<file path="config.mk">
export PLATFORM = asap7
export DESIGN_NAME = sqrl_uart_recv
export DESIGN_NICKNAME = d
export VERILOG_FILES = /design/src/rtl/sqrl_uart_recv_pkg.sv /design/src/rtl/sqrl_sync2.sv /design/src/rtl/sqrl_uart_recv.sv
export SDC_FILE = /design/constraint.sdc
export NUM_CORES = 1
export LEC_CHECK = 0
export BUFFER_PORTS_ARGS = -buffer_cell BUFx2_ASAP7_75t_R
export CORE_ASPECT_RATIO = 1.1
export CORE_UTILIZATION = 55
export CORNER = BC
export CTS_CLUSTER_SIZE = 12
export DETAILED_ROUTE_END_ITERATION = 10
export PLACE_DENSITY_LB_ADDON = 0.1
export SLEW_MARGIN = 20
export SYNTH_ARGS = -nofsm -noshare
export SYNTH_HDL_FRONTEND = slang
export SYNTH_SLANG_ARGS = --single-unit
export TNS_END_PERCENT = 20
</file>
<file path="constraint.sdc">
# times in ps, capacitances in fF
create_clock -name clk -period 320 [get_ports clk]
set_input_delay 96 -clock clk [delete_from_list [all_inputs] [get_ports clk]]
set_output_delay 96 -clock clk [all_outputs]
set_load 0.5 [all_outputs]
</file>
<file path="src/rtl/sqrl_uart_recv_pkg.sv">
// Shared definitions for the comm-link UART: bit-period derivation and receiver states.
// The transmitter imports the same helper so both ends use an identical bit period.
package sqrl_uart_recv_pkg;

    typedef enum logic [2:0] {
        ST_IDLE,
        ST_START,
        ST_DATA,
        ST_STOP,
        ST_BREAK
    } rx_state_e;

    // Clocks per bit minus one; the counters compare against this terminal value.
    function automatic logic [15:0] calc_baud_delay(input int unsigned clk_hz,
                                                    input int unsigned baud);
        return 16'(clk_hz / baud - 1);
    endfunction

endpackage

</file>
<file path="src/rtl/sqrl_sync2.sv">
// Two-flop synchroniser for an asynchronous single-bit input.
// RESET_VAL lets the caller preload the idle level of the line being synchronised.
module sqrl_sync2 #(
    parameter logic RESET_VAL = 1'b1
) (
    input  logic clk,
    input  logic rst,
    input  logic d_i,
    output logic q_o
);

    logic meta_q;
    logic sync_q;

    // NOTE: sequential state uses non-blocking assignments so every flop samples pre-edge values.
    always_ff @(posedge clk) begin
        if (rst) begin
            meta_q <= RESET_VAL;
            sync_q <= RESET_VAL;
        end else begin
            meta_q <= d_i;
            sync_q <= meta_q;
        end
    end

    assign q_o = sync_q;

endmodule

</file>
<file path="src/rtl/sqrl_uart_recv.sv">
// 8N1 UART receiver: mid-bit sampling, start-glitch rejection, framing-error strobe,
// one-cycle byte strobe for the downstream command parser.
module sqrl_uart_recv
    import sqrl_uart_recv_pkg::*;
#(
    parameter int unsigned comm_clk_frequency = 100000000,
    parameter int unsigned baud_rate          = 115200
) (
    input  logic       clk,
    input  logic       rst,
    input  logic       uart_rx,
    output logic       rx_new_byte,
    output logic [7:0] rx_byte,
    output logic       rx_framing_error,
    output logic       rx_busy
);

    localparam logic [15:0] BAUD_DELAY = calc_baud_delay(comm_clk_frequency, baud_rate);
    localparam logic [15:0] HALF_DELAY = BAUD_DELAY >> 1;

    logic       rx_s;
    rx_state_e  state_q, state_d;
    logic [15:0] cnt_q, cnt_d;
    logic [2:0] bit_idx_q, bit_idx_d;
    logic [7:0] shift_q, shift_d;
    logic [7:0] byte_q, byte_d;
    logic       new_byte_q, new_byte_d;
    logic       frame_err_q, frame_err_d;
    logic [1:0] fill_q, fill_d;
    logic       armed_q, armed_d;
    logic       data_tick;

    sqrl_sync2 #(.RESET_VAL(1'b1)) u_sync_rx (
        .clk (clk),
        .rst (rst),
        .d_i (uart_rx),
        .q_o (rx_s)
    );

    assign data_tick = (state_q == ST_DATA) && (cnt_q == BAUD_DELAY);

    always_ff @(posedge clk) begin
        if (rst) begin
            state_q     <= ST_IDLE;
            cnt_q       <= '0;
            bit_idx_q   <= '0;
            shift_q     <= '0;
            byte_q      <= '0;
            new_byte_q  <= 1'b0;
            frame_err_q <= 1'b0;
            fill_q      <= '0;
            armed_q     <= 1'b0;
        end else begin
            state_q     <= state_d;
            cnt_q       <= cnt_d;
            bit_idx_q   <= bit_idx_d;
            shift_q     <= shift_d;
            byte_q      <= byte_d;
            new_byte_q  <= new_byte_d;
            frame_err_q <= frame_err_d;
            fill_q      <= fill_d;
            armed_q     <= armed_d;
        end
    end

    // A start is accepted only after a genuine high line has been seen since reset,
    // so a reset landing inside a frame never turns its remaining low bits into a start.
    always_comb begin
        // NOTE: default assignment first so no path leaves state_d unassigned (no latch).
        state_d = state_q;
        unique case (state_q)
            ST_IDLE:  if (armed_q && !rx_s) state_d = ST_START;
            ST_START: if (cnt_q == HALF_DELAY) state_d = rx_s ? ST_IDLE : ST_DATA;
            ST_DATA:  if (data_tick && bit_idx_q == 3'd7) state_d = ST_STOP;
            ST_STOP:  if (cnt_q == BAUD_DELAY) state_d = rx_s ? ST_IDLE : ST_BREAK;
            ST_BREAK: if (rx_s) state_d = ST_IDLE;
            default:  state_d = ST_IDLE;
        endcase
    end

    always_comb begin
        cnt_d       = cnt_q + 16'd1;
        bit_idx_d   = bit_idx_q;
        shift_d     = shift_q;
        byte_d      = byte_q;
        new_byte_d  = 1'b0;
        frame_err_d = 1'b0;
        fill_d      = {fill_q[0], 1'b1};
        armed_d     = armed_q | (fill_q[1] & rx_s);

        if (state_q == ST_IDLE || state_d != state_q || data_tick) begin
            cnt_d = '0;
        end
        if (state_q == ST_START && state_d == ST_DATA) begin
            bit_idx_d = '0;
        end
        if (data_tick) begin
            shift_d   = {rx_s, shift_q[7:1]};
            bit_idx_d = bit_idx_q + 3'd1;
        end
        if (state_q == ST_STOP && cnt_q == BAUD_DELAY) begin
            if (rx_s) begin
                byte_d     = shift_q;
                new_byte_d = 1'b1;
            end else begin
                frame_err_d = 1'b1;
            end
        end
    end

    assign rx_new_byte      = new_byte_q;
    assign rx_byte          = byte_q;
    assign rx_framing_error = frame_err_q;
    assign rx_busy          = (state_q != ST_IDLE);

endmodule

</file>
==> results of run 1 <==
## cell usage after synthesis
library cell | instances | share of area [%]
AND2x2 | 6 | 1.8
AND3x1 | 17 | 5.2
AND3x2 | 1 | 0.35
AND4x1 | 10 | 3.5
AO21x1 | 3 | 0.91
AO32x1 | 1 | 0.40
BUFx2 | 9 | 2.3
BUFx3 | 2 | 0.61
DFFHQNx1 | 45 | 45
INVx1 | 29 | 4.4
NAND2x1 | 25 | 7.6
NOR2x1 | 5 | 1.5
NOR3x1 | 2 | 1.1
OA211x2 | 18 | 7.3
OA21x2 | 6 | 2.1
OA22x2 | 1 | 0.51
OAI21x1 | 5 | 2.0
OR2x2 | 5 | 1.5
OR3x1 | 6 | 1.8
OR3x2 | 3 | 1.1
OR4x1 | 7 | 2.5
OR5x1 | 4 | 1.6
XNOR2x2 | 2 | 1.1
XOR2x2 | 6 | 3.3
## through the flow
step / power [mW] / worst slack (ps) / area [µm²] / cells
2_1_floorplan: 0.227 / 69.3 / 28.9 / 218
3_3_place_gp: 0.228 / 62.2 / 30.6 / 275
3_5_place_dp: 0.228 / 57.8 / 30.6 / 275
4_1_cts: 0.364 / 57.2 / 31.6 / 283
5_1_grt: 0.370 / 50.2 / 31.6 / 283
6_report: 0.361 / 56.4 / 31.6 / 283
## per-layer routing
layer	share of wire [%]	up-vias
M7	0	-
M6	0	0
M3	45	79
M2	43	975
M1	-	763
M4	8.5	14
M5	2.4	0
## cell families (layout without fill, tap and decap cells)
kind of cell | Yosys count | in the layout
compound gates | 34 | 34
xor+xnor | 8 | 8
buf+inv | 40 | 51
flops | 45 | 45
simple gates | 91 | 91
## layout make-up
type                    count  share of cell area (%)
clock buffers               7                    2.90
inverters                  29                    4.01
clock inverters             1                   0.231
multi-input cells         133                    43.1
repair buffers             14                    3.27
well taps                  54                    4.98
flip-flops and latches     45                    41.5
## registers in the layout, summed over array words and instances, names as in the netlist
| signal | flops |
|---|---|
| rx_new_byte | 1 |
| armed_q | 1 |
| state_q | 3 |
| u_sync_rx.q_o | 1 |
| bit_idx_q | 3 |
| u_sync_rx.meta_q | 1 |
| cnt_q | 16 |
| fill_q | 2 |
| shift_q | 8 |
| rx_byte | 8 |
| rx_framing_error | 1 |
## where the power goes
part,total [mW],switching [mW],internal [mW],leakage [nW]
sequential,0.213,0.00134,0.212,7.34
clock,0.142,0.0699,0.0721,0.810
combinational,0.00650,0.00371,0.00277,11.7
## placed cells by master, fill, tap and decap left out, types with 2 or more instances in the layout
| master | netlist | routed |
|---|---|---|
| OR5x1 | 4 | 4 |
| AND3x1 | 17 | 17 |
| OR3x1 | 6 | 6 |
| XNOR2x2 | 2 | 2 |
| INVx1 | 29 | 29 |
| AND2x2 | 6 | 6 |
| AO21x1 | 3 | 3 |
| DFFHQNx1 | 45 | 45 |
| BUFx2 | 9 | 18 |
| OR3x2 | 3 | 3 |
| NOR3x1 | 2 | 2 |
| AND4x1 | 10 | 10 |
| OR2x2 | 5 | 5 |
| OR4x1 | 7 | 7 |
| NAND2x1 | 25 | 25 |
| OA211x2 | 18 | 18 |
| OA21x2 | 6 | 6 |
| OAI21x1 | 5 | 5 |
| XOR2x2 | 6 | 6 |
| NOR2x1 | 5 | 5 |
## path summary, 6_finish.rpt
check	end	slack (ps)	depth (start not counted)
max	cnt_q[15]$_SDFF_PP0_	56	6
min	u_sync_rx.q_o$_SDFF_PP1_	32	1
min reg2reg	u_sync_rx.q_o$_SDFF_PP1_	32	1
max reg2reg	cnt_q[15]$_SDFF_PP0_	56	6
==> metrics.txt, run 1 <==
First-pass DRT Iterations 3; Slowest cell on crit path DFFHQNx1; CTS tree done; Avg WL per Cell 1.45 µm; Mapped Cells between 200 and 250; hold buffer count at CTS 0; Sequential Area 13.1 µm²; DRT iter0 DRCs 47; Final period util 82.4%; # DRC 0; CTS root buf BUFx2; post-layout net count between 200 and 250; CP max FO 6; HP Class reg2reg; critical path type reg2reg; hold_sp u_sync_rx.meta_q$_SDFF_PP1_; Via density 6.47; Inserted Clock Buffers 5; Initial Utilization 57.7%; final setup vio count 0; postcts setup bufs 0; share of cells above drive strength 1 slightly above 30%; final max-slew violation count 0; post_cts resized 0; status finished, final reports clean; sequential share of the synthesized area 45.5%; routability-driven placement congestion ratio 0.557; Die Wd 8.91 µm; hold slack 32.3 ps; Max Clk Rate 3790 MHz; Rel. slew slack 73.1%; Post-Syn Nets 221; Crit path largest cell delay ~54 ps; Arr. time, crit path 296 ps; Die ar. roughly 85 µm²; Setup crit end kind flip-flop; clk slew on worst S/H paths 30 ps; CP cell instances OR5x1, OR3x2, OR3x2, OR5x1, XOR2x2, AND3x2; synth warn 1; M4 wire length around 35 µm; final setup TNS 0 ps; global-route wire length before repair 705 µm; Peak supply drop 3140 µV; Ant. Diodes 0; WP buf/inv 0; GRT Overall Usage 6.40%; fin util 63.3%; Compound-Gate Fraction of Synth Area 13.2%; multi-input logic area 13.6 µm²; filler instances 256; wire length on M2 178 µm; level count of the clock H-tree 2; final hold vios 0; type of origin of the critical path flip-flop; synth unique cells 24; M3 routed WL about 190 µm; Final ANT Viol Nets 0; Yosys reg bits 45; Core ar. 50.0 µm²; worst slew pin tran ~86 ps; MaxCap Viol Count 0; grt M2 use 15.2%; GRT M3 Usage between 10% and 20%; vias in the first global route 1682; HPWL Detailed 295 µm; WL final 411 µm; largest net degree at the start of global routing 27; CTS Buffer Depth 2; post-synthesis cell area 28.9 µm²; skew final 4.13 ps; remaining global-route overflow 0; Core Rows 27; number of top-level pins 14; adder-cell area share of the yosys netlist 0%; area grow syn2layout 9.60%; static leakage 19.8 nW; Via Count 1831; M4 global-route usage 2.35%; Syn Area/Cell 0.132 µm²; required time of the critical path approximately 350 ps; Final min period 264 ps; worst r2r src cnt_q[0]$_SDFF_PP0_; Die Y 9.60 µm; PD cells 11400 mW/mm²; Clock Sinks 45; latest clock arrival within the worst-skew pair 41 ps; xor/xnor cell area share of the yosys netlist 4.45%; main combinational cell family by area after synthesis simple AND/OR/NAND/NOR gates; unrepaired setup endpoints after global routing false; IO buf count 13; CP top delay family simple AND/OR/NAND/NOR gates; critical path startpoint cnt_q[0]$_SDFF_PP0_; busiest grt layer M2; post-synthesis simple-gate area fraction 29.6%
Power figures use the tool's default switching activity.
==> run 2: changes to the inputs <==
Settings changed: ABC_AREA from default to 1.
Clock period 320 ps to 250 ps, I/O delays scaled along.
==> metrics.txt, run 2 <==
largest cells by area after synthesis DFFHQNx1 (40%), NAND2x1 (7.3%), NOR2x2 (6.3%) (was DFFHQNx1 (45%), NAND2x1 (7.6%), OA211x2 (7.3%)); GRT M3 Usage 12.7% (was 11.7%); synth unique cells 25 (was 24); most common cell in the netlist DFFHQNx1 (unchanged); type of origin of the critical path flip-flop (unchanged); final hold vios 0 (unchanged); Mapped Cells 240 (was 218); Synth async-reset ratio 0% (unchanged); unrepaired setup endpoints after global routing false (unchanged); Die Wd 9.33 µm (was 8.91 µm); GRT Overall Usage 5.93% (was 6.40%); Avg WL per Cell 1.26 µm (was 1.45 µm); Clock Sinks 45 (unchanged); status finished, final reports clean (unchanged); Core Rows 29 (was 27); area grow syn2layout 10.5% (was 9.60%); Inserted Clock Buffers 5 (unchanged); Synth top cells by count DFFHQNx1 (45), INVx1 (30), NAND2x1 (27) (was DFFHQNx1 (45), INVx1 (29), NAND2x1 (25)); final setup TNS 0 ps (unchanged); Cell Count, Final, Fillers Out 318 (was 283); Via Count 1765 (was 1831); PD cells 12900 mW/mm² (was 11400 mW/mm²); Die Y 10.1 µm (was 9.60 µm); Peak supply drop 3680 µV (was 3140 µV); Max Clk Rate 4350 MHz (was 3790 MHz); HP Class reg2reg (unchanged); Core ar. 57.1 µm² (was 50.0 µm²); most area-hungry cell type in the Yosys netlist DFFHQNx1 (unchanged); worst slew pin tran 100 ps (was 86.1 ps); post-layout net count 262 (was 231); DRT iter0 DRCs 22 (was 47); M4 global-route usage 2.12% (was 2.35%); Main synth FF type DFFHQNx1 (unchanged); # DRC 0 (unchanged); busiest grt layer M3 (was M2); Top reg by flops cnt_q (unchanged); postcts setup bufs 0 (unchanged); CTS tree done (unchanged); total power 0.462 mW (was 0.361 mW); critical path type reg2reg (unchanged); First-pass DRT Iterations 3 (unchanged); CP max FO 5 (was 6); level count of the clock H-tree 2 (unchanged); Largest register FFs 16 (unchanged); synth warn 1 (unchanged); Syn Area/Cell 0.135 µm² (was 0.132 µm²); CTS root buf BUFx2 (unchanged); Yosys reg bits 45 (unchanged); required time of the critical path 281 ps (was 352 ps); largest net degree at the start of global routing 18 (was 27); share of cells above drive strength 1 32.3% (was 30.6%); final setup vio count 0 (unchanged); Initial Utilization 56.9% (was 57.7%); Post-Syn Nets 243 (was 221); MaxCap Viol Count 0 (unchanged); Via density 5.55 (was 6.47); post-synthesis cell area 32.5 µm² (was 28.9 µm²); static leakage 22.4 nW (was 19.8 nW); grt M2 use 12.1% (was 15.2%); FF-to-FF setup slack 20 ps (was 56 ps); routability-driven placement congestion ratio 0.503 (was 0.557); CTS Buffer Depth 2 (unchanged); Die ar. 93.9 µm² (was 85.5 µm²); latest clock arrival within the worst-skew pair 40 ps (was 41 ps); most frequent cells in the layout DFFHQNx1 (45), INVx1 (30), NAND2x1 (27) (was DFFHQNx1 (45), INVx1 (29), NAND2x1 (25)); Setup crit end kind flip-flop (unchanged); sequential share of the synthesized area 40.4% (was 45.5%); Synth top area share 40.4% (was 45.5%); skew final 3.36 ps (was 4.13 ps); clk slew on worst S/H paths 30 ps (about the same); number of top-level pins 14 (unchanged); vias in the first global route 1763 (was 1682); commonest non-fill, non-tap cell in the layout DFFHQNx1 (unchanged); WL final 401 µm (was 411 µm); Final ANT Viol Nets 0 (unchanged); Ant. Diodes 0 (unchanged); Final min period 230 ps (was 264 ps); post-placement cell count 310 (was 275); HPWL Detailed 307 µm (was 295 µm); final max-slew violation count 0 (unchanged); Final period util 92.0% (was 82.4%); remaining global-route overflow 0 (unchanged); global-route wire length before repair 726 µm (was 705 µm); post_cts resized 0 (unchanged); hold buffer count at CTS 0 (unchanged); Rel. slew slack 68.7% (was 73.1%); IO buf count 13 (unchanged); Arr. time, crit path 261 ps (was 296 ps)
[run 2: changes by cell type after synthesis, moves of 4 or more]
cell,before,now
NOR2x1,5,21
AND3x1,17,11
OR4x1,7,2
AO21x1,3,11
NAND3x1,0,7
OR5x1,4,0
AOI21x1,0,12
NOR2x2,0,14
OA211x2,18,8
NAND2x2,0,4
AND4x1,10,0
OR3x1,6,1
[run 2: stage by stage]
step           setup slack, ps  util, %  hold WS [ps]  cell area (µm²)
6_report                  20.0     62.9          31.6             35.9
2_1_floorplan             19.2        -          30.4             32.5
3_3_place_gp              22.2     61.3          30.7             35.0
4_1_cts                   20.0     62.9          31.3             35.9
5_1_grt                   8.52     62.9          31.8             35.9
3_5_place_dp              21.4     61.3          30.9             35.0
[run 2: path summary, 6_finish.rpt]
check                            from                   end  cells past startpoint
hold / removal      fill_q[0]$_DFF_P_  fill_q[1]$_SDFF_PP0_                      1
setup reg to reg  cnt_q[1]$_SDFF_PP0_  cnt_q[12]$_SDFF_PP0_                      8
hold reg to reg     fill_q[0]$_DFF_P_  fill_q[1]$_SDFF_PP0_                      1
setup / recovery  cnt_q[1]$_SDFF_PP0_  cnt_q[12]$_SDFF_PP0_                      8
[run 2: worst max-delay path, cell delays in order, from the launching register on]
cell and delay (ps):
DFFHQNx1 55, NOR2x2 20, NAND3x1 25, NOR3x1 26, NAND3x1 29, INVx1 12
NAND2x1 14, XNOR2x2 29, NOR2x2 7
[run 2: per-layer routing]
layer / wire (µm) / up-vias / part of all wire [%]
M6: 0 / 0 / 0
M4: 21 / 13 / 5.2
M1: - / 791 / -
M7: 0 / - / 0
M2: 163 / 918 / 41
M5: 9 / 0 / 2.2
M3: 206 / 43 / 51
[run 2: logic make-up after synthesis]
group,share of synthesized area (%)
AO/OA/AOI/OAI,13.9
XOR/XNOR,6.42
buffers and inverters,7.40
flip-flops,40.4
AND/OR/NAND/NOR,31.9
[run 2: area by class of cell]
class / instances / area, µm²
clock buffer: 8 / 0.948
fill: 310 / 21.2
inverter: 34 / 1.56
multi-input combinational: 153 / 17.0
sequential: 45 / 13.1
tap: 58 / 1.69
timing repair buffer: 20 / 1.62
[run 2: report_power, final]
group / switching [mW] / internal (mW)
combinational: 0.00637 / 0.00390
clock: 0.0886 / 0.0906
sequential: 0.00170 / 0.271
==> run 3: changes to the inputs <==
Settings changed: BUFFER_PORTS_ARGS -buffer_cell BUFx2_ASAP7_75t_R to default, CTS_BUF_LIST from default to BUFx16f_ASAP7_75t_R, DONT_BUFFER_PORTS from default to 1, GPL_TIMING_DRIVEN from default to 1.
==> metrics.txt, run 3 (synthesized netlist as in run 2, its figures left out) <==
status finished, final reports clean (unchanged); Die ar. 93.9 µm² (unchanged); most frequent cells in the layout DFFHQNx1 (45), INVx1 (30), NAND2x1 (27) (unchanged); vias in the first global route 1677 (was 1763); First-pass DRT Iterations 2 (was 3); remaining global-route overflow 0 (unchanged); post-placement cell count 297 (was 310); CTS root buf BUFx16f (was BUFx2); worst slew pin tran 50.7 ps (was 100 ps); IO buf count 0 (was 13); Inserted Clock Buffers 5 (unchanged); static leakage 22.7 nW (was 22.4 nW); fin util 62.9% (about the same); commonest non-fill, non-tap cell in the layout DFFHQNx1 (unchanged); Via density 5.65 (was 5.55); Ant. Diodes 0 (unchanged); Peak supply drop 4760 µV (was 3680 µV); Final ANT Viol Nets 0 (unchanged); Final period util 92.8% (was 92.0%); Rel. slew slack 84.2% (was 68.7%); critical path type reg2reg (unchanged); global-route wire length before repair 728 µm (was 726 µm); share of cells above drive strength 1 28.7% (was 32.3%); level count of the clock H-tree 2 (unchanged); HPWL Detailed 314 µm (was 307 µm); final max-slew violation count 0 (unchanged); skew final 2.51 ps (was 3.36 ps); hold buffer count at CTS 0 (unchanged); Core ar. 57.1 µm² (unchanged); area grow syn2layout 10.4% (was 10.5%); Crit path largest cell delay 51 ps (was 55 ps); HP Class reg2reg (unchanged); WL final 403 µm (was 401 µm); Arr. time, crit path 253 ps (was 261 ps); post_cts resized 0 (unchanged); number of top-level pins 14 (unchanged); Via Count 1722 (was 1765); filler instances 316 (was 310); routability-driven placement congestion ratio 0.509 (was 0.503); # DRC 0 (unchanged); CP max FO 16 (was 5); Max Clk Rate 4310 MHz (was 4350 MHz); Setup crit end kind flip-flop (unchanged); Cell Count, Final, Fillers Out 305 (was 318); final hold vios 0 (unchanged); Top reg by flops cnt_q (unchanged); Largest register FFs 16 (unchanged); total power 0.591 mW (was 0.462 mW); Final min period 232 ps (was 230 ps); CP cell instances NOR2x2, INVx2, NOR2x1, NAND2x2, NOR2x2, NAND2x2, NOR2x2, NOR3x1, OAI21x1, BUFx6f, NOR2x1 (was NOR2x2, NAND3x1, NOR3x1, NAND3x1, INVx1, NAND2x1, XNOR2x2, NOR2x2); CTS Buffer Depth 2 (unchanged); WP buf/inv 2 (was 1); MaxCap Viol Count 0 (unchanged); clk slew on worst S/H paths 10 ps (was 30 ps); final setup TNS 0 ps (unchanged); CP top delay family simple AND/OR/NAND/NOR gates (unchanged); largest net degree at the start of global routing 18 (unchanged); GRT Overall Usage 6.00% (was 5.93%); Die Y 10.1 µm (unchanged); required time of the critical path 271 ps (was 281 ps); Core Rows 29 (unchanged); latest clock arrival within the worst-skew pair 32 ps (was 40 ps); unrepaired setup endpoints after global routing false (unchanged); crit-path most repeated cell NOR2x2; final setup vio count 0 (unchanged); Avg WL per Cell 1.32 µm (was 1.26 µm); Die Wd 9.33 µm (unchanged); Clock Sinks 45 (unchanged); postcts setup bufs 0 (unchanged); DRT iter0 DRCs 6 (was 22); PD cells 16500 mW/mm² (was 12900 mW/mm²); post-layout net count 249 (was 262); Slowest cell on crit path DFFHQNx1 (unchanged); type of origin of the critical path flip-flop (unchanged); CTS tree done (unchanged); hold slack 31.4 ps (was 31.6 ps); Initial Utilization 56.9% (unchanged)
## run 3: cell types whose count changed in the layout (fill, tap and decap cells not counted), sizes merged
cell | before | now
INV | 34 | 37
BUF | 28 | 12
## run 3: power by group
part | total, mW | internal, mW | switching (mW)
sequential | 0.276 | 0.274 | 0.00166
clock | 0.307 | 0.190 | 0.117
combinational | 0.00752 | 0.00287 | 0.00463
## run 3: layout make-up
| class | instances | area (µm²) | area share [%] |
|---|---|---|---|
| Clock buffer | 5 | 1.60 | 4.47 |
| Clock inverter | 3 | 0.262 | 0.731 |
| Inverter | 34 | 1.56 | 4.35 |
| Multi-Input combinational cell | 153 | 17.0 | 47.3 |
| Sequential cell | 45 | 13.1 | 36.6 |
| Tap cell | 58 | 1.69 | 4.71 |
| Timing Repair Buffer | 7 | 0.671 | 1.87 |
## run 3: routing by layer
layer	wire length (µm)	track usage, %
M7	0	0
M6	0	0
M5	12	2.12
M4	19	1.69
M3	210	13.0
M2	161	12.2
## run 3: stage by stage
stage          cell area, µm²  setup WS, ps
5_1_grt                  35.9          9.00
4_1_cts                  35.9          19.2
3_3_place_gp             34.0          20.0
2_1_floorplan            32.5          19.2
3_5_place_dp             34.0          18.0
6_report                 35.9          18.1
## run 3: worst paths after layout
| path | from | to | slack [ps] | depth (start not counted) |
|---|---|---|---|---|
| hold reg to reg | u_sync_rx.meta_q$_SDFF_PP1_ | u_sync_rx.q_o$_SDFF_PP1_ | 31 | 1 |
| hold / removal | u_sync_rx.meta_q$_SDFF_PP1_ | u_sync_rx.q_o$_SDFF_PP1_ | 31 | 1 |
| setup / recovery | cnt_q[1]$_SDFF_PP0_ | cnt_q[2]$_SDFF_PP0_ | 18 | 11 |
| setup reg to reg | cnt_q[1]$_SDFF_PP0_ | cnt_q[2]$_SDFF_PP0_ | 18 | 11 |
